==> src/rtl/filter_dac_serializer.sv <==
// filter_dac_serializer: buffers filtered samples in a small FIFO and ships each one as a
// 16-bit MSB-first SPI frame to a DAC. Define DAC_LDAC_EN to add the dac_ldac_n latch strobe.
module filter_dac_serializer #(
  parameter int         DATA_W        = 10,
  parameter int         FIFO_DEPTH    = 8,
  parameter int         SCLK_DIV      = 2,
  parameter int         GAP_CYCLES    = 2,
  parameter logic [3:0] CMD_BITS      = 4'b0011,
  parameter int         OFFSET_BINARY = 1
) (
  input  logic                        clk,
  input  logic                        reset,
  input  logic [DATA_W-1:0]           y_n,
  input  logic                        valid_out,
  output logic                        dac_sclk,
  output logic                        dac_cs_n,
  output logic                        dac_mosi,
  output logic [$clog2(FIFO_DEPTH):0] fifo_level,
  output logic                        overflow,
`ifdef DAC_LDAC_EN
  output logic                        dac_ldac_n,
`endif
  output logic                        busy
);
  localparam int AW      = $clog2(FIFO_DEPTH);
  localparam int CNT_MAX = (SCLK_DIV > GAP_CYCLES) ? SCLK_DIV : GAP_CYCLES;
  localparam int DIV_W   = $clog2(CNT_MAX + 1);
  localparam logic [AW:0] FULL_LVL = (AW+1)'(FIFO_DEPTH);
  localparam logic [AW:0] ONE_LVL  = (AW+1)'(1);

  typedef enum logic [1:0] {IDLE = 2'd0, SETUP = 2'd1, SHIFT = 2'd2, GAP = 2'd3} state_t;

  state_t              state_q;
  logic [DIV_W-1:0]    div_q;
  logic [4:0]          bit_q;
  logic [14:0]         shreg_q;
  logic                sclk_q, cs_n_q, mosi_q, busy_q, overflow_q;
  logic [AW:0]         count_q, count_d;
  logic [AW-1:0]       wr_ptr_q, rd_ptr_q;
  logic [DATA_W-1:0]   mem_q [FIFO_DEPTH];

  logic                div_end_s, pop_s, push_s, frame_end_s, stay_active_s;
  logic [DATA_W-1:0]   code_s;
  logic [15:0]         frame_s;

  // Handshake decode, DAC code conversion and next fill level
  always_comb begin
    case (state_q)
      SETUP, SHIFT: div_end_s = (div_q == DIV_W'(SCLK_DIV - 1));
      GAP:          div_end_s = (div_q == DIV_W'(GAP_CYCLES - 1));
      default:      div_end_s = 1'b0;
    endcase
    // The end of GAP pops directly so back-to-back frames keep exactly GAP_CYCLES of cs_n high
    pop_s         = (count_q != {(AW+1){1'b0}}) &&
                    ((state_q == IDLE) || ((state_q == GAP) && div_end_s));
    push_s        = valid_out && ((count_q != FULL_LVL) || pop_s);
    frame_end_s   = (state_q == SHIFT) && div_end_s && sclk_q && (bit_q == 5'd16);
    stay_active_s = pop_s || ((state_q != IDLE) && !((state_q == GAP) && div_end_s));
    code_s = mem_q[rd_ptr_q];
    if (OFFSET_BINARY != 0) begin
      code_s[DATA_W-1] = ~mem_q[rd_ptr_q][DATA_W-1];
    end else begin
      code_s[DATA_W-1] = mem_q[rd_ptr_q][DATA_W-1];
    end
    frame_s = {CMD_BITS, code_s, 2'b00};
    case ({push_s, pop_s})
      2'b10:   count_d = count_q + ONE_LVL;
      2'b01:   count_d = count_q - ONE_LVL;
      default: count_d = count_q;
    endcase
  end

  // Sample storage
  always_ff @(posedge clk) begin
    if (push_s) begin
      mem_q[wr_ptr_q] <= y_n;
    end
  end

  // FIFO pointers, fill level and sticky drop flag
  always_ff @(posedge clk) begin
    if (reset) begin
      wr_ptr_q   <= {AW{1'b0}};
      rd_ptr_q   <= {AW{1'b0}};
      count_q    <= {(AW+1){1'b0}};
      overflow_q <= 1'b0;
    end else begin
      if (push_s) begin
        wr_ptr_q <= wr_ptr_q + AW'(1);
      end
      if (pop_s) begin
        rd_ptr_q <= rd_ptr_q + AW'(1);
      end
      count_q <= count_d;
      if (valid_out && !push_s) begin
        overflow_q <= 1'b1;
      end
    end
  end

  // Frame sequencer: SETUP, 32 sclk half-periods, then the inter-frame gap
  always_ff @(posedge clk) begin
    if (reset) begin
      state_q <= IDLE;
      div_q   <= {DIV_W{1'b0}};
      bit_q   <= 5'd0;
      shreg_q <= 15'd0;
      sclk_q  <= 1'b0;
      cs_n_q  <= 1'b1;
      mosi_q  <= 1'b0;
      busy_q  <= 1'b0;
    end else begin
      busy_q <= stay_active_s || (count_d != {(AW+1){1'b0}});
      if (pop_s) begin
        state_q <= SETUP;
        div_q   <= {DIV_W{1'b0}};
        bit_q   <= 5'd0;
        shreg_q <= frame_s[14:0];
        sclk_q  <= 1'b0;
        cs_n_q  <= 1'b0;
        mosi_q  <= frame_s[15];
      end else begin
        case (state_q)
          IDLE: begin
            sclk_q <= 1'b0;
            cs_n_q <= 1'b1;
            mosi_q <= 1'b0;
          end
          SETUP: begin
            if (div_end_s) begin
              state_q <= SHIFT;
              div_q   <= {DIV_W{1'b0}};
              bit_q   <= 5'd0;
            end else begin
              div_q <= div_q + DIV_W'(1);
            end
          end
          SHIFT: begin
            if (!div_end_s) begin
              div_q <= div_q + DIV_W'(1);
            end else begin
              div_q <= {DIV_W{1'b0}};
              if (!sclk_q) begin
                sclk_q <= 1'b1;
                bit_q  <= bit_q + 5'd1;
              end else if (frame_end_s) begin
                state_q <= GAP;
                sclk_q  <= 1'b0;
                cs_n_q  <= 1'b1;
                mosi_q  <= 1'b0;
              end else begin
                sclk_q  <= 1'b0;
                shreg_q <= {shreg_q[13:0], 1'b0};
                mosi_q  <= shreg_q[14];
              end
            end
          end
          GAP: begin
            if (div_end_s) begin
              state_q <= IDLE;
              div_q   <= {DIV_W{1'b0}};
            end else begin
              div_q <= div_q + DIV_W'(1);
            end
          end
          default: state_q <= IDLE;
        endcase
      end
    end
  end

`ifdef DAC_LDAC_EN
  logic ldac_n_q;

  // One-cycle latch strobe aligned with the first GAP cycle
  always_ff @(posedge clk) begin
    if (reset) begin
      ldac_n_q <= 1'b1;
    end else begin
      ldac_n_q <= ~frame_end_s;
    end
  end

  assign dac_ldac_n = ldac_n_q;
`endif

  assign dac_sclk   = sclk_q;
  assign dac_cs_n   = cs_n_q;
  assign dac_mosi   = mosi_q;
  assign fifo_level = count_q;
  assign overflow   = overflow_q;
  assign busy       = busy_q;
endmodule

==> config.mk <==
export PLATFORM = ihp-sg13g2
export DESIGN_NAME = filter_dac_serializer
export DESIGN_NICKNAME = d
export VERILOG_FILES = /design/src/rtl/filter_dac_serializer.sv
export SDC_FILE = /design/constraint.sdc
export NUM_CORES = 1
export LEC_CHECK = 0
export BUFFER_PORTS_ARGS = -buffer_cell sg13g2_buf_2
export CAP_MARGIN = 10
export CORE_ASPECT_RATIO = 2
export CORE_MARGIN = 20
export CORE_UTILIZATION = 55
export CTS_BUF_LIST = sg13g2_buf_16
export DETAILED_ROUTE_END_ITERATION = 6
export PLACE_DENSITY = 0.75
export SLEW_MARGIN = 20
export SYNTH_ARGS = -nofsm -noshare
export SYNTH_HDL_FRONTEND = slang
export SYNTH_SLANG_ARGS = --single-unit
export TNS_END_PERCENT = 30
==> constraint.sdc <==
create_clock -name clk -period 1.96 [get_ports clk]
set_clock_uncertainty 0.2 [all_clocks]
set_input_delay 0.098 -clock clk [delete_from_list [all_inputs] [get_ports clk]]
set_output_delay 0.098 -clock clk [all_outputs]
set_load 0.02 [all_outputs]
* Yosys cells after proc, flatten, opt, wreduce, memory -nomap -nowiden
Memory sizes are Yosys's and may differ from the RTL's. A register that Yosys moved wholly into a read port is not among the register bits.
Index checks and enable logic that the tools add are counted.
** Storage, ports and cells
- Input port bits :: 13
- RAM bits :: 80
- Logic and storage cells :: 114
- Memories kept :: 1
- Bits in registers :: 37
** Memory list
- mem_q :: depth 8, bits a word 10, read ports 1, clocked after memory_dff 1, wr ports 1, line 40 : logic [DATA_W-1:0] mem_q [FIFO_DEPTH];
** Operators by class
- Reductions and logical operators :: 36
- Add/subtract/negate cells :: 6
- Bitwise logic cells :: 2
- Eq/ne operators :: 20
- Multiplexer cells :: 35
** Operator list (count)
- 14-bit 2-to-1 mux :: 5
- 4-bit AND reduction :: 4
- 5-bit 2-to-1 mux :: 3
- 3-bit inequality test, second input constant :: 5
- 2-bit inequality test, second input constant :: 7
- 1-bit 2-to-1 mux :: 13
- 2-bit 2-to-1 mux :: 6
- 6-bit AND reduction :: 2
- 2-bit nonzero test :: 6
- 4-bit nonzero test :: 3
- 5-bit one-hot mux with 2 select lines :: 1
- 1-bit logical AND :: 8
- 4-bit one-hot mux with 2 select lines :: 1
- 3-bit by 1-bit adder with 3-bit output, second input constant :: 2
- 2-bit by 1-bit == test with 1-bit output, second input constant :: 3
- 2-bit == test, second input constant :: 3
- 3-bit 2-to-1 mux :: 2
- 1-bit one-hot mux with 2 select lines :: 3
- 2-bit one-hot mux with 3 select lines :: 1
- 3-bit nonzero test :: 2
- 5-bit by 1-bit adder with 5-bit output, second input constant :: 1
- 5-bit == test, second input constant :: 1
- 4-bit by 1-bit adder with 4-bit output, second input constant :: 1
- 1-bit logical OR :: 4
- other kinds (10) :: 12

* Depth between registers and ports, before layout
Gate-level depths: netlist of run 1.
- Word-level depth :: 12
- Mapped depth :: 9
- Depth with buffers taken out :: 5

* Least setup slack after synthesis of run 1
Ideal clock, no wire load.
- Kind :: register to register
- Start :: reg count_q[0] (netlist: fifo_level[0])
- End :: mem mem_q[3][1]
- Buffers on the path :: 3
- Slack :: 0.557 ns
- Data arrival time :: 1.081 ns
- Cell stages (with the launch flop) :: 9
- Library setup time :: 0.122 ns
- Period minus slack after synthesis :: 1.403 ns
- Path through :: dfrbpq_1 > buf_8 > nor3_2 > nand2_2 > o21ai_1 > buf_4 > nand2b_2 > buf_8 > mux2_1
** Between the ends
- Word-level cells in the longest chain between the ends :: 6
** RTL lines
- from (decl) :: line 38 : logic [AW:0] count_q, count_d;
- from (signal assigned) :: line 85 : count_q <= {(AW+1){1'b0}};
- from (signal assigned) :: line 94 : count_q <= count_d;
- 4-bit nonzero test :: line 54 : pop_s = (count_q != {(AW+1){1'b0}}) &&
- 1-bit logical AND :: line 54
- 1-bit logical OR (*) :: line 56 : push_s = valid_out && ((count_q != FULL_LVL) || pop_s);
- 1-bit logical AND (*) :: line 56
- 1-bit 2-to-1 mux (*) :: line 75 : if (push_s) begin
- 1-bit 2-to-1 mux (implied by the code) (*) :: line 76 : mem_q[wr_ptr_q] <= y_n;
- to (decl) :: line 40
Every way passes the cells marked *; elsewhere a longest branch is shown, timed or not.

* Worst setup path in the final report of run 1
- Start :: reg count_q[0] (netlist: fifo_level[0])
- End :: reg shreg_q[5]
** Between the ends
- Word-level cells in the longest chain between the ends :: 4
** RTL lines
- 4-bit nonzero test (*) :: line 54
- 1-bit logical AND (*) :: line 54
- 2-bit inequality test (no line) or 2-bit nonzero test (tied branches)
- 4-bit AND reduction (no line)
- to (signal assigned) :: line 118 : shreg_q <= frame_s[14:0];
- to (signal assigned) :: line 153 : shreg_q <= {shreg_q[13:0], 1'b0};
- to (decl) :: line 36 : logic [14:0] shreg_q;
Marked as above.
A chain may end at the register's enable or synchronous reset.

==> results of run 1 <==
Yosys cell counts, types with 5 or more instances:
| master | instances |
|---|---|
| a21oi_1 | 22 |
| a21oi_2 | 9 |
| a221oi_1 | 10 |
| buf_1 | 16 |
| buf_2 | 6 |
| buf_4 | 6 |
| buf_8 | 12 |
| dfrbpq_1 | 120 |
| inv_1 | 15 |
| mux2_1 | 89 |
| mux4_1 | 20 |
| nand2_1 | 18 |
| nand2b_1 | 8 |
| nand3_1 | 6 |
| nor2_1 | 26 |
| nor2b_1 | 6 |
| nor3_1 | 12 |
| o21ai_1 | 13 |
| xnor2_1 | 5 |
final timing paths:
path         cells after the start  slack (ns)          to
min                              2        0.09    overflow
max                              6        0.21  shreg_q[5]
max reg2reg                      6        0.21  shreg_q[5]
min reg2reg                      2        0.09    overflow
per-stage QoR:
stage / hold slack, ns / total power, mW / area (sq um)
final: 0.0856 / 10.7 / 13900
after global routing: 0.117 / 11.0 / 13900
after CTS: 0.0879 / 10.7 / 13900
after detailed placement: 0.0820 / 5.86 / 11400
after global placement: 0.0822 / 5.81 / 11400
after floorplan: 0.0745 / 5.68 / 11600
sequential cells by signal, summed over array words and instances (netlist names), named ones only:
name,flops
bit_q,5
overflow,1
busy,1
dac_mosi,1
fifo_level,4
wr_ptr_q,3
shreg_q,13
mem_q,80
rd_ptr_q,3
dac_sclk,1
state_q,2
div_q,2
dac_cs_n,1
metal layers:
| metal | vias up | part of all wire | global-route usage |
|---|---|---|---|
| Metal1 | 2019 | - | - |
| Metal2 | 1814 | 0.61 | 0.245 |
| Metal3 | 103 | 0.34 | 0.0966 |
| Metal4 | 2 | 0.050 | 0.00591 |
| Metal5 | - | 0.00022 | 0 |
worst min-delay path, cell delays in order, from the launching register on:
cell and delay, ns:
dfrbpq_1 0.17, inv_1 0.03, a21oi_1 0.05
cells by family (layout without fill, tap and decap cells):
logic type / count (synthesis) / in the layout / synth area share
xor gates and xnor gates: 8 / 8 / 0.0109
other: 1 / 120 / 0.000678
and+or+nand+nor: 102 / 102 / 0.0868
muxes: 109 / 109 / 0.222
AOI/OAI and AO/OA: 61 / 61 / 0.0634
DFF: 120 / 120 / 0.549
buffers and inverters: 57 / 135 / 0.0666
cell type report:
type	instances	area (sq um)
Clock buffer	49	2220
Clock inverter	8	43.5
Fill cell	724	5090
Inverter	15	81.6
Multi-Input combinational cell	280	4110
Sequential cell	120	5880
Tie cell	120	871
Timing Repair Buffer	63	677
report_power, final:
part	internal, mW	total, mW	switching [mW]
clock	3.62	4.78	1.15
combinational	0.895	1.65	0.752
sequential	4.00	4.25	0.252
what timing repair did:
item	in CTS	in global routing
resized for setup	0	1
endpoints found under the hold margin	90	0
hold buffers	12	0
endpoints found under the setup margin	0	2
setup buffers	0	0
==> results.txt, run 1 <==
Routability Congestion: 0.477
Top FF cell, synth: dfrbpq_1
Total GRT Usage: 0.0814
HP Start: overflow
final count of hold timing violations: 0
pins over their fanout limit: 1
Critical Path Source: fifo_level[0]
Residual DRC: 0
final-report setup violation count: 0
PortBufs: 21
DR WL Metal4: 919 um
Die W: 139 um
register area share after synthesis: 0.549
leading area contributor after synthesis: dfrbpq_1
Mapped Area: 0.0107 sq mm
fraction of layout cells with a size suffix above 1: 0.154
# Taps: 0
worst path bufs/invs: 1
Final WS setup: 0.205 ns
Initial Util: 0.564
setup TNS: 0 ns
Synth Warn #: 1
violated checks: fanout limit
H-tree depth: 5
layout net count: 662
Worst-path clk slew: 0.02 ns
Tightest Hold Check Type: reg -> reg
pin count of the biggest net entering global routing: 17
Setup crit end kind: flop
synth unique cells: 38
critical path required time: 1.88 ns
Final Max Tran Viols: 0
outcome: finished with violations
Cell Chain, Critical Path: nor3_2 > nand2b_2 > a22oi_1 > buf_1 > a21oi_2 > a221oi_1
Worst-Margin Slew: 0.388 ns
setup repair after global routing missed its margin: no
drt pass-1 iters: 4
gr ovfl total: 0
first-pass GRT wire length: 29.4 mm
clock latency on the worst-skew pair: 0.29 ns
top cell type's share of synthesized area: 0.549
vias in the first global route: 4138
CP max stage cell: a22oi_1
clock sinks: 120
top cells by area, synth: dfrbpq_1 (55%), mux2_1 (15%), mux4_1 (7.1%), buf_8 (2.6%), a21oi_1 (1.9%)
Area Overhead vs Synth: 29.7%
wl on Metal2: 11.2 mm
Final period util: 0.895
Data arrival, critical path: 1.68 ns
Num CTS Buffers: 49
dpl ws: 0.198 ns
final cell count without fillers: 655
crit path kind: reg -> reg
Ports: 22
Initial DRC Count: 225
Die Height: 237 um
Vias/cell: 6.01
maximum capacitance violations: 0
CP max FO: 8
CTS tree: done
Avg Cell Area, Syn: 23.4 sq um
reg2reg start: fifo_level[0]
root buf cell: buf_16
Final Util: 0.732
maximum VDD drop: 12000 uV
leading cell types in the layout, fill and taps excluded: dfrbpq_1 (120), tiehi (120), mux2_1 (89)
HPWL Detailed: 12.7 mm
CP peak stage delay: 0.31 ns
initial antenna violation count: 0
WL per Instance: 28.1 um
Post-DRT Antenna Nets: 0
final wirelength: 18.4 mm
DR WL Metal3: 6.31 mm
Leak Pwr: 450 nW
PD cells: 769 mW/mm^2
ant diodes: 0
DR vias: 3938
crit path launch type: flop
min Tclk post-route: 1.75 ns
Post-Place Cells: 586
Slew headroom: 0.845
Synth Register Bits: 120
Synth Instances: 458
Worst path top cell family by delay: compound AO/OA/AOI/OAI gates
FMAX: 570 MHz
CTS Buffer Depth: 3
Core Area: 0.0190 sq mm
row cnt: 51
Die Area: 0.0329 sq mm
No activity file was read; power rests on OpenSTA's default activity.
==> inputs of run 2 (changes only) <==
--- a/config.mk
+++ b/config.mk
@@ -10,7 +10,7 @@
 export CORE_ASPECT_RATIO = 2
 export CORE_MARGIN = 20
 export CORE_UTILIZATION = 55
-export CTS_BUF_LIST = sg13g2_buf_16
+export CTS_BUF_LIST = sg13g2_buf_2
 export DETAILED_ROUTE_END_ITERATION = 6
 export PLACE_DENSITY = 0.75
 export SLEW_MARGIN = 20
==> results.txt, run 2 (same netlist as run 1, synthesis figures left out) <==
maximum VDD drop: 6590 uV (-45%)
ant diodes: 0 (unchanged)
Total GRT Usage: 0.0747 (-0.00674)
CTS tree: done
Post-CTS Setup Inserts: 0 (unchanged)
dpl ws: 0.198 ns (unchanged)
min Tclk post-route: 1.85 ns (+0.0969 ns)
Tightest Hold Check Type: in -> reg
pin count of the biggest net entering global routing: 17 (unchanged)
crit path kind: reg -> reg
Pwr Total: 6.97 mW (-35%)
clock sinks: 120 (unchanged)
Die Area: 0.0329 sq mm (unchanged)
Int Pwr: 5.38 mW (-37%)
clock latency on the worst-skew pair: 0.41 ns (+0.12 ns)
Worst-Margin Slew: 0.376 ns (-0.0119 ns)
maximum capacitance violations: 0 (unchanged)
fillers: 925 (+28%)
Initial Util: 0.564 (unchanged)
Worst-path clk slew: 0.05 ns (+0.03 ns)
Initial DRC Count: 206 (-8.4%)
Reg power frac: 0.605 (+0.207)
final-report setup violation count: 0 (unchanged)
Area Overhead vs Synth: 13.2%
cts repair resizes: 0 (unchanged)
Clock power frac: 0.161 (-0.286)
WL per Instance: 26.1 um (-7.1%)
Final Util: 0.639 (-0.0932)
row cnt: 51 (unchanged)
Slew headroom: 0.850 (+0.00474)
outcome: finished with violations
final cell count without fillers: 656 (+0.15%)
FMAX: 540 MHz (-5.2%)
HP Start: reset
pins over their fanout limit: 1 (unchanged)
Vias/cell: 5.89 (-2.0%)
Gate power share: 0.234 (+0.080)
initial antenna violation count: 0 (unchanged)
sw frac: 0.229 (+0.0267)
final wirelength: 17.1 mm (-7.0%)
PortBufs: 21 (unchanged)
Routability Congestion: 0.477 (unchanged)
CP max FO: 8 (unchanged)
hold path cells: 3 (+1)
setup repair after global routing missed its margin: no
critical path required time: 2.05 ns (+0.17 ns)
layout net count: 663 (+0.15%)
Setup crit end kind: flop
Critical R2R Capture: fifo_level[0]
Num CTS Buffers: 49 (unchanged)
Final period util: 0.945 (+0.0495)
DR vias: 3864 (-1.9%)
reg2reg start: div_q[0]
Post-DRT Antenna Nets: 0 (unchanged)
H-tree depth: 5 (unchanged)
hold buffers post-CTS: 13 (+1)
largest register by flop count: mem_q
Final Max Tran Viols: 0 (unchanged)
setup TNS: 0 ns (unchanged)
Final WS setup: 0.108 ns (-0.0969 ns)
root buf cell: buf_2
internal reg-to-reg setup slack: 0.11 ns (-0.10 ns)
fraction of layout cells with a size suffix above 1: 0.152 (-0.00176)
drt pass-1 iters: 4 (unchanged)
hold worst-path end: wr_ptr_q[0]
Ports: 22 (unchanged)
Leak Pwr: 489 nW (+8.7%)
PD cells: 575 mW/mm^2 (-25%)
gr ovfl total: 0 (unchanged)
vias in the first global route: 4067 (-1.7%)
Data arrival, critical path: 1.94 ns (+0.26 ns)
Switch Pwr: 1.59 mW (-26%)
# Taps: 0 (unchanged)
first-pass GRT wire length: 27.4 mm (-7.0%)
Reg2Reg Depth: 7 (+1)
Post-Place Cells: 586 (unchanged)
violated checks: fanout limit
Die W: 139 um (unchanged)
Residual DRC: 0 (unchanged)
final count of hold timing violations: 0 (unchanged)
crit path launch type: flop
Core Area: 0.0190 sq mm (unchanged)
CTS Buffer Depth: 3 (unchanged)
HPWL Detailed: 12.7 mm (unchanged)
max reg flops: 80 (unchanged)
leading cell types in the layout, fill and taps excluded: dfrbpq_1 (120), tiehi (120), mux2_1 (89)
Regs by FF count: mem_q: 80 flops, shreg_q: 13 flops, bit_q: 5 flops
Die Height: 237 um (unchanged)
[run 2: layer usage]
layer   global-route usage  up-vias  routed length (um)
Metal5                   0        -                   0
Metal1                   -     2005                   -
Metal2               0.218     1752               10400
Metal4             0.00260        0                 698
Metal3              0.0958      107                6060
[run 2: worst max-delay path, stage by stage (launching register included)]
cell and delay, ns:
dfrbpq_1 0.24, nor2b_2 0.17, a21oi_2 0.09, buf_1 0.15, nor2_2 0.20, a21oi_1 0.13
a221oi_1 0.16, dlygate4sd3_1 0.40
[run 2: layout make-up]
cell class / instances / area [sq um] / area share
clock buffers: 49 / 445 / 0.0367
clock inverters: 8 / 43.5 / 0.00359
inverters: 15 / 81.6 / 0.00674
multi-input cells: 280 / 4100 / 0.339
flip-flops and latches: 120 / 5880 / 0.485
tie cells: 120 / 871 / 0.0719
repair buffers: 64 / 693 / 0.0572
[run 2: how the worst max path moves through the flow]
stage,from,endpoint
6_report,div_q[0],fifo_level[0]
5_1_grt,fifo_level[0],shreg_q[9]
4_1_cts,div_q[0],fifo_level[0]
3_5_place_dp,state_q[1],shreg_q[12]
3_3_place_gp,state_q[1],shreg_q[12]
2_1_floorplan,fifo_level[0],mem_q[3][1]
[run 2: stage by stage]
| stage | hold slack (ns) | instance area, sq um |
|---|---|---|
| floorplan | 0.0745 | 11600 |
| global placement | 0.0822 | 11400 |
| detailed placement | 0.0820 | 11400 |
| CTS | 0.0211 | 12100 |
| global route | 0.00312 | 12100 |
| finish | 0.0357 | 12100 |
[run 2: power by group through the flow]
stage                     sequential, mW  clock (mW)  combinational (mW)
after floorplan                     4.16           0                1.52
after global placement              4.25           0                1.56
after detailed placement            4.27           0                1.60
after CTS                           4.22        1.13                1.63
after global routing                4.25        1.25                1.78
final                               4.22        1.12                1.63
==> inputs of run 3 (changes only) <==
--- a/config.mk
+++ b/config.mk
@@ -7,7 +7,7 @@
 export LEC_CHECK = 0
 export BUFFER_PORTS_ARGS = -buffer_cell sg13g2_buf_2
 export CAP_MARGIN = 10
-export CORE_ASPECT_RATIO = 2
+export CORE_ASPECT_RATIO = 0.7
 export CORE_MARGIN = 20
 export CORE_UTILIZATION = 55
 export CTS_BUF_LIST = sg13g2_buf_2
==> results.txt, run 3 (same netlist as run 1, synthesis figures left out) <==
critical path required time: 2.07 ns (+0.02 ns)
vias in the first global route: 4188 (+3.0%)
ant diodes: 0 (unchanged)
Area Overhead vs Synth: 13.4%
Ports: 22 (unchanged)
FF/Latch Area: 0.00588 sq mm (unchanged)
CTS tree: done
largest register by flop count: mem_q
max reg flops: 80 (unchanged)
gr ovfl total: 0 (unchanged)
Switch Pwr: 1.60 mW (+0.28%)
fin area: 0.0121 sq mm (+0.15%)
Data arrival, critical path: 1.98 ns (+0.04 ns)
Critical R2R Capture: mem_q[7][3]
row cnt: 30 (-41%)
Reg2Reg Depth: 7 (unchanged)
first-pass GRT wire length: 27.3 mm (-0.29%)
violated checks: fanout limit
Num CTS Buffers: 49 (unchanged)
Worst-Margin Slew: 0.353 ns (-0.0231 ns)
Multi-input gate area: 0.00410 sq mm (unchanged)
crit path kind: reg -> reg
maximum VDD drop: 5570 uV (-15%)
H-tree depth: 5 (unchanged)
outcome: finished with violations
WL per Instance: 25.5 um (-2.2%)
Worst-path clk slew: 0.05 ns (about the same)
internal reg-to-reg setup slack: 0.09 ns (about the same)
initial antenna violation count: 0 (unchanged)
reg2reg start: div_q[0]
Vias/cell: 5.72 (-2.9%)
layout net count: 668 (+0.75%)
Cell Chain, Critical Path: nor2b_2 > a21o_2 > o21ai_1 > nor2_1 > buf_1 > mux2_1 > dlygate4sd3_1
Clock power frac: 0.164 (+0.003)
Total GRT Usage: 0.0736 (-0.00115)
Leak Pwr: 485 nW (-0.90%)
Area after DPL: 0.0114 sq mm (about the same)
sw frac: 0.230 (+0.00140)
clock latency on the worst-skew pair: 0.42 ns (about the same)
hold path cells: 4 (+1)
clock sinks: 120 (unchanged)
root buf cell: buf_2
Setup crit end kind: flop
final wirelength: 16.9 mm (-1.4%)
drt pass-1 iters: 4 (unchanged)
CP peak stage delay: 0.38 ns (-0.02 ns)
crit path launch type: flop
Worst path top cell family by delay: buffers and inverters
setup repair after global routing missed its margin: no
hold slack: 0.0994 ns (+0.0637 ns)
HP Start: reset
leading cell types in the layout, fill and taps excluded: dfrbpq_1 (120), tiehi (120), mux2_1 (89)
PD cells: 573 mW/mm^2 (-0.48%)
hold worst-path end: dac_cs_n
Tightest Hold Check Type: in -> reg
Routability Congestion: 0.468 (-2.0%)
worst path bufs/invs: 2 (unchanged)
Post-DRT Antenna Nets: 0 (unchanged)
Core Area: 0.0188 sq mm (-0.72%)
min Tclk post-route: 1.87 ns (+0.0141 ns)
Regs by FF count: mem_q: 80 flops, shreg_q: 13 flops, bit_q: 5 flops
HPWL Detailed: 12.1 mm (-4.8%)
Gate power share: 0.231 (-0.003)
Int Pwr: 5.35 mW (-0.51%)
fraction of layout cells with a size suffix above 1: 0.145 (-0.00720)
Die Height: 157 um (-34%)
Final Max Tran Viols: 0 (unchanged)
# Taps: 0 (unchanged)
CP max stage cell: dlygate4sd3_1
setup TNS: 0 ns (unchanged)
CTS Buffer Depth: 3 (unchanged)
final count of hold timing violations: 0 (unchanged)
CP max FO: 5 (-3)
pins over their fanout limit: 1 (unchanged)
Initial DRC Count: 143 (-31%)
Slew headroom: 0.859 (+0.00923)
Final period util: 0.952 (+0.00717)
Initial Util: 0.568 (+0.00408)
DR vias: 3779 (-2.2%)
maximum capacitance violations: 0 (unchanged)
pin count of the biggest net entering global routing: 17 (unchanged)
PortBufs: 21 (unchanged)
Residual DRC: 0 (unchanged)
Die W: 207 um (+49%)
FMAX: 536 MHz (-0.75%)
final-report setup violation count: 0 (unchanged)
fillers: 890 (-3.8%)
Reg power frac: 0.605 (about the same)
Die Area: 0.0324 sq mm (-1.5%)
run 3: cell count changes in the layout (fill, tap and decap cells not counted):
cell / delta
buf_8: -1
buf_4: -1
buf_2: -2
buf_1: +8
dlygate4sd3_1: +1
run 3: metal layers:
layer | part of all wire | wire length [um] | global-route usage | vias to the layer above
Metal5 | 0 | 0 | 0 | -
Metal4 | 0.011 | 178 | 0 | 0
Metal3 | 0.47 | 7860 | 0.125 | 35
Metal2 | 0.52 | 8830 | 0.175 | 1733
Metal1 | - | - | - | 2011
run 3: metrics by stage:
stage	std cells	power, mW	utilization	setup WS (ns)
finish	661	6.95	0.644	0.0942
global route	661	7.25	0.644	0.00896
CTS	661	6.96	0.644	0.125
detailed placement	590	5.83	0.606	0.232
global placement	590	5.78	0.606	0.273
floorplan	577	5.68	-	0.557
run 3: how the worst max path moves through the flow:
stage	startpoint	end	slack, ns	depth (start not counted)
after global routing	div_q[0]	mem_q[7][3]	0.009	7
after detailed placement	state_q[0]	shreg_q[9]	0.23	7
after floorplan	fifo_level[0]	mem_q[3][1]	0.56	8
final	div_q[0]	mem_q[7][3]	0.09	7
after global placement	state_q[1]	shreg_q[8]	0.27	6
after CTS	div_q[0]	mem_q[7][3]	0.12	7
run 3: cell type report:
class / instances / area share
flip-flops and latches: 120 / 0.485
multi-input cells: 280 / 0.338
tie cells: 120 / 0.0718
repair buffers: 69 / 0.0586
clock buffers: 49 / 0.0366
inverters: 15 / 0.00673
clock inverters: 8 / 0.00359
run 3: worst register-to-register path: stages (launching register included):
cell and delay, ns:
dfrbpq_1 0.25, nor2b_2 0.18, a21o_2 0.15, o21ai_1 0.14
nor2_1 0.12, buf_1 0.16, mux2_1 0.18, dlygate4sd3_1 0.38
run 3: repair_timing:
| item | 4_1_cts | 5_1_grt |
|---|---|---|
| hold endpoints to repair | 119 | 0 |
| gates resized for setup | 0 | 0 |
| setup buffers | 0 | 0 |
| setup endpoints to repair | 0 | 0 |
| hold buffers | 14 | 0 |
run 3: power by group through the flow:
stage	Clock (mW)	Combinational, mW	Sequential [mW]
finish	1.14	1.60	4.20
global route	1.28	1.73	4.23
CTS	1.16	1.60	4.20
detailed placement	0	1.58	4.25
global placement	0	1.55	4.23
floorplan	0	1.52	4.16
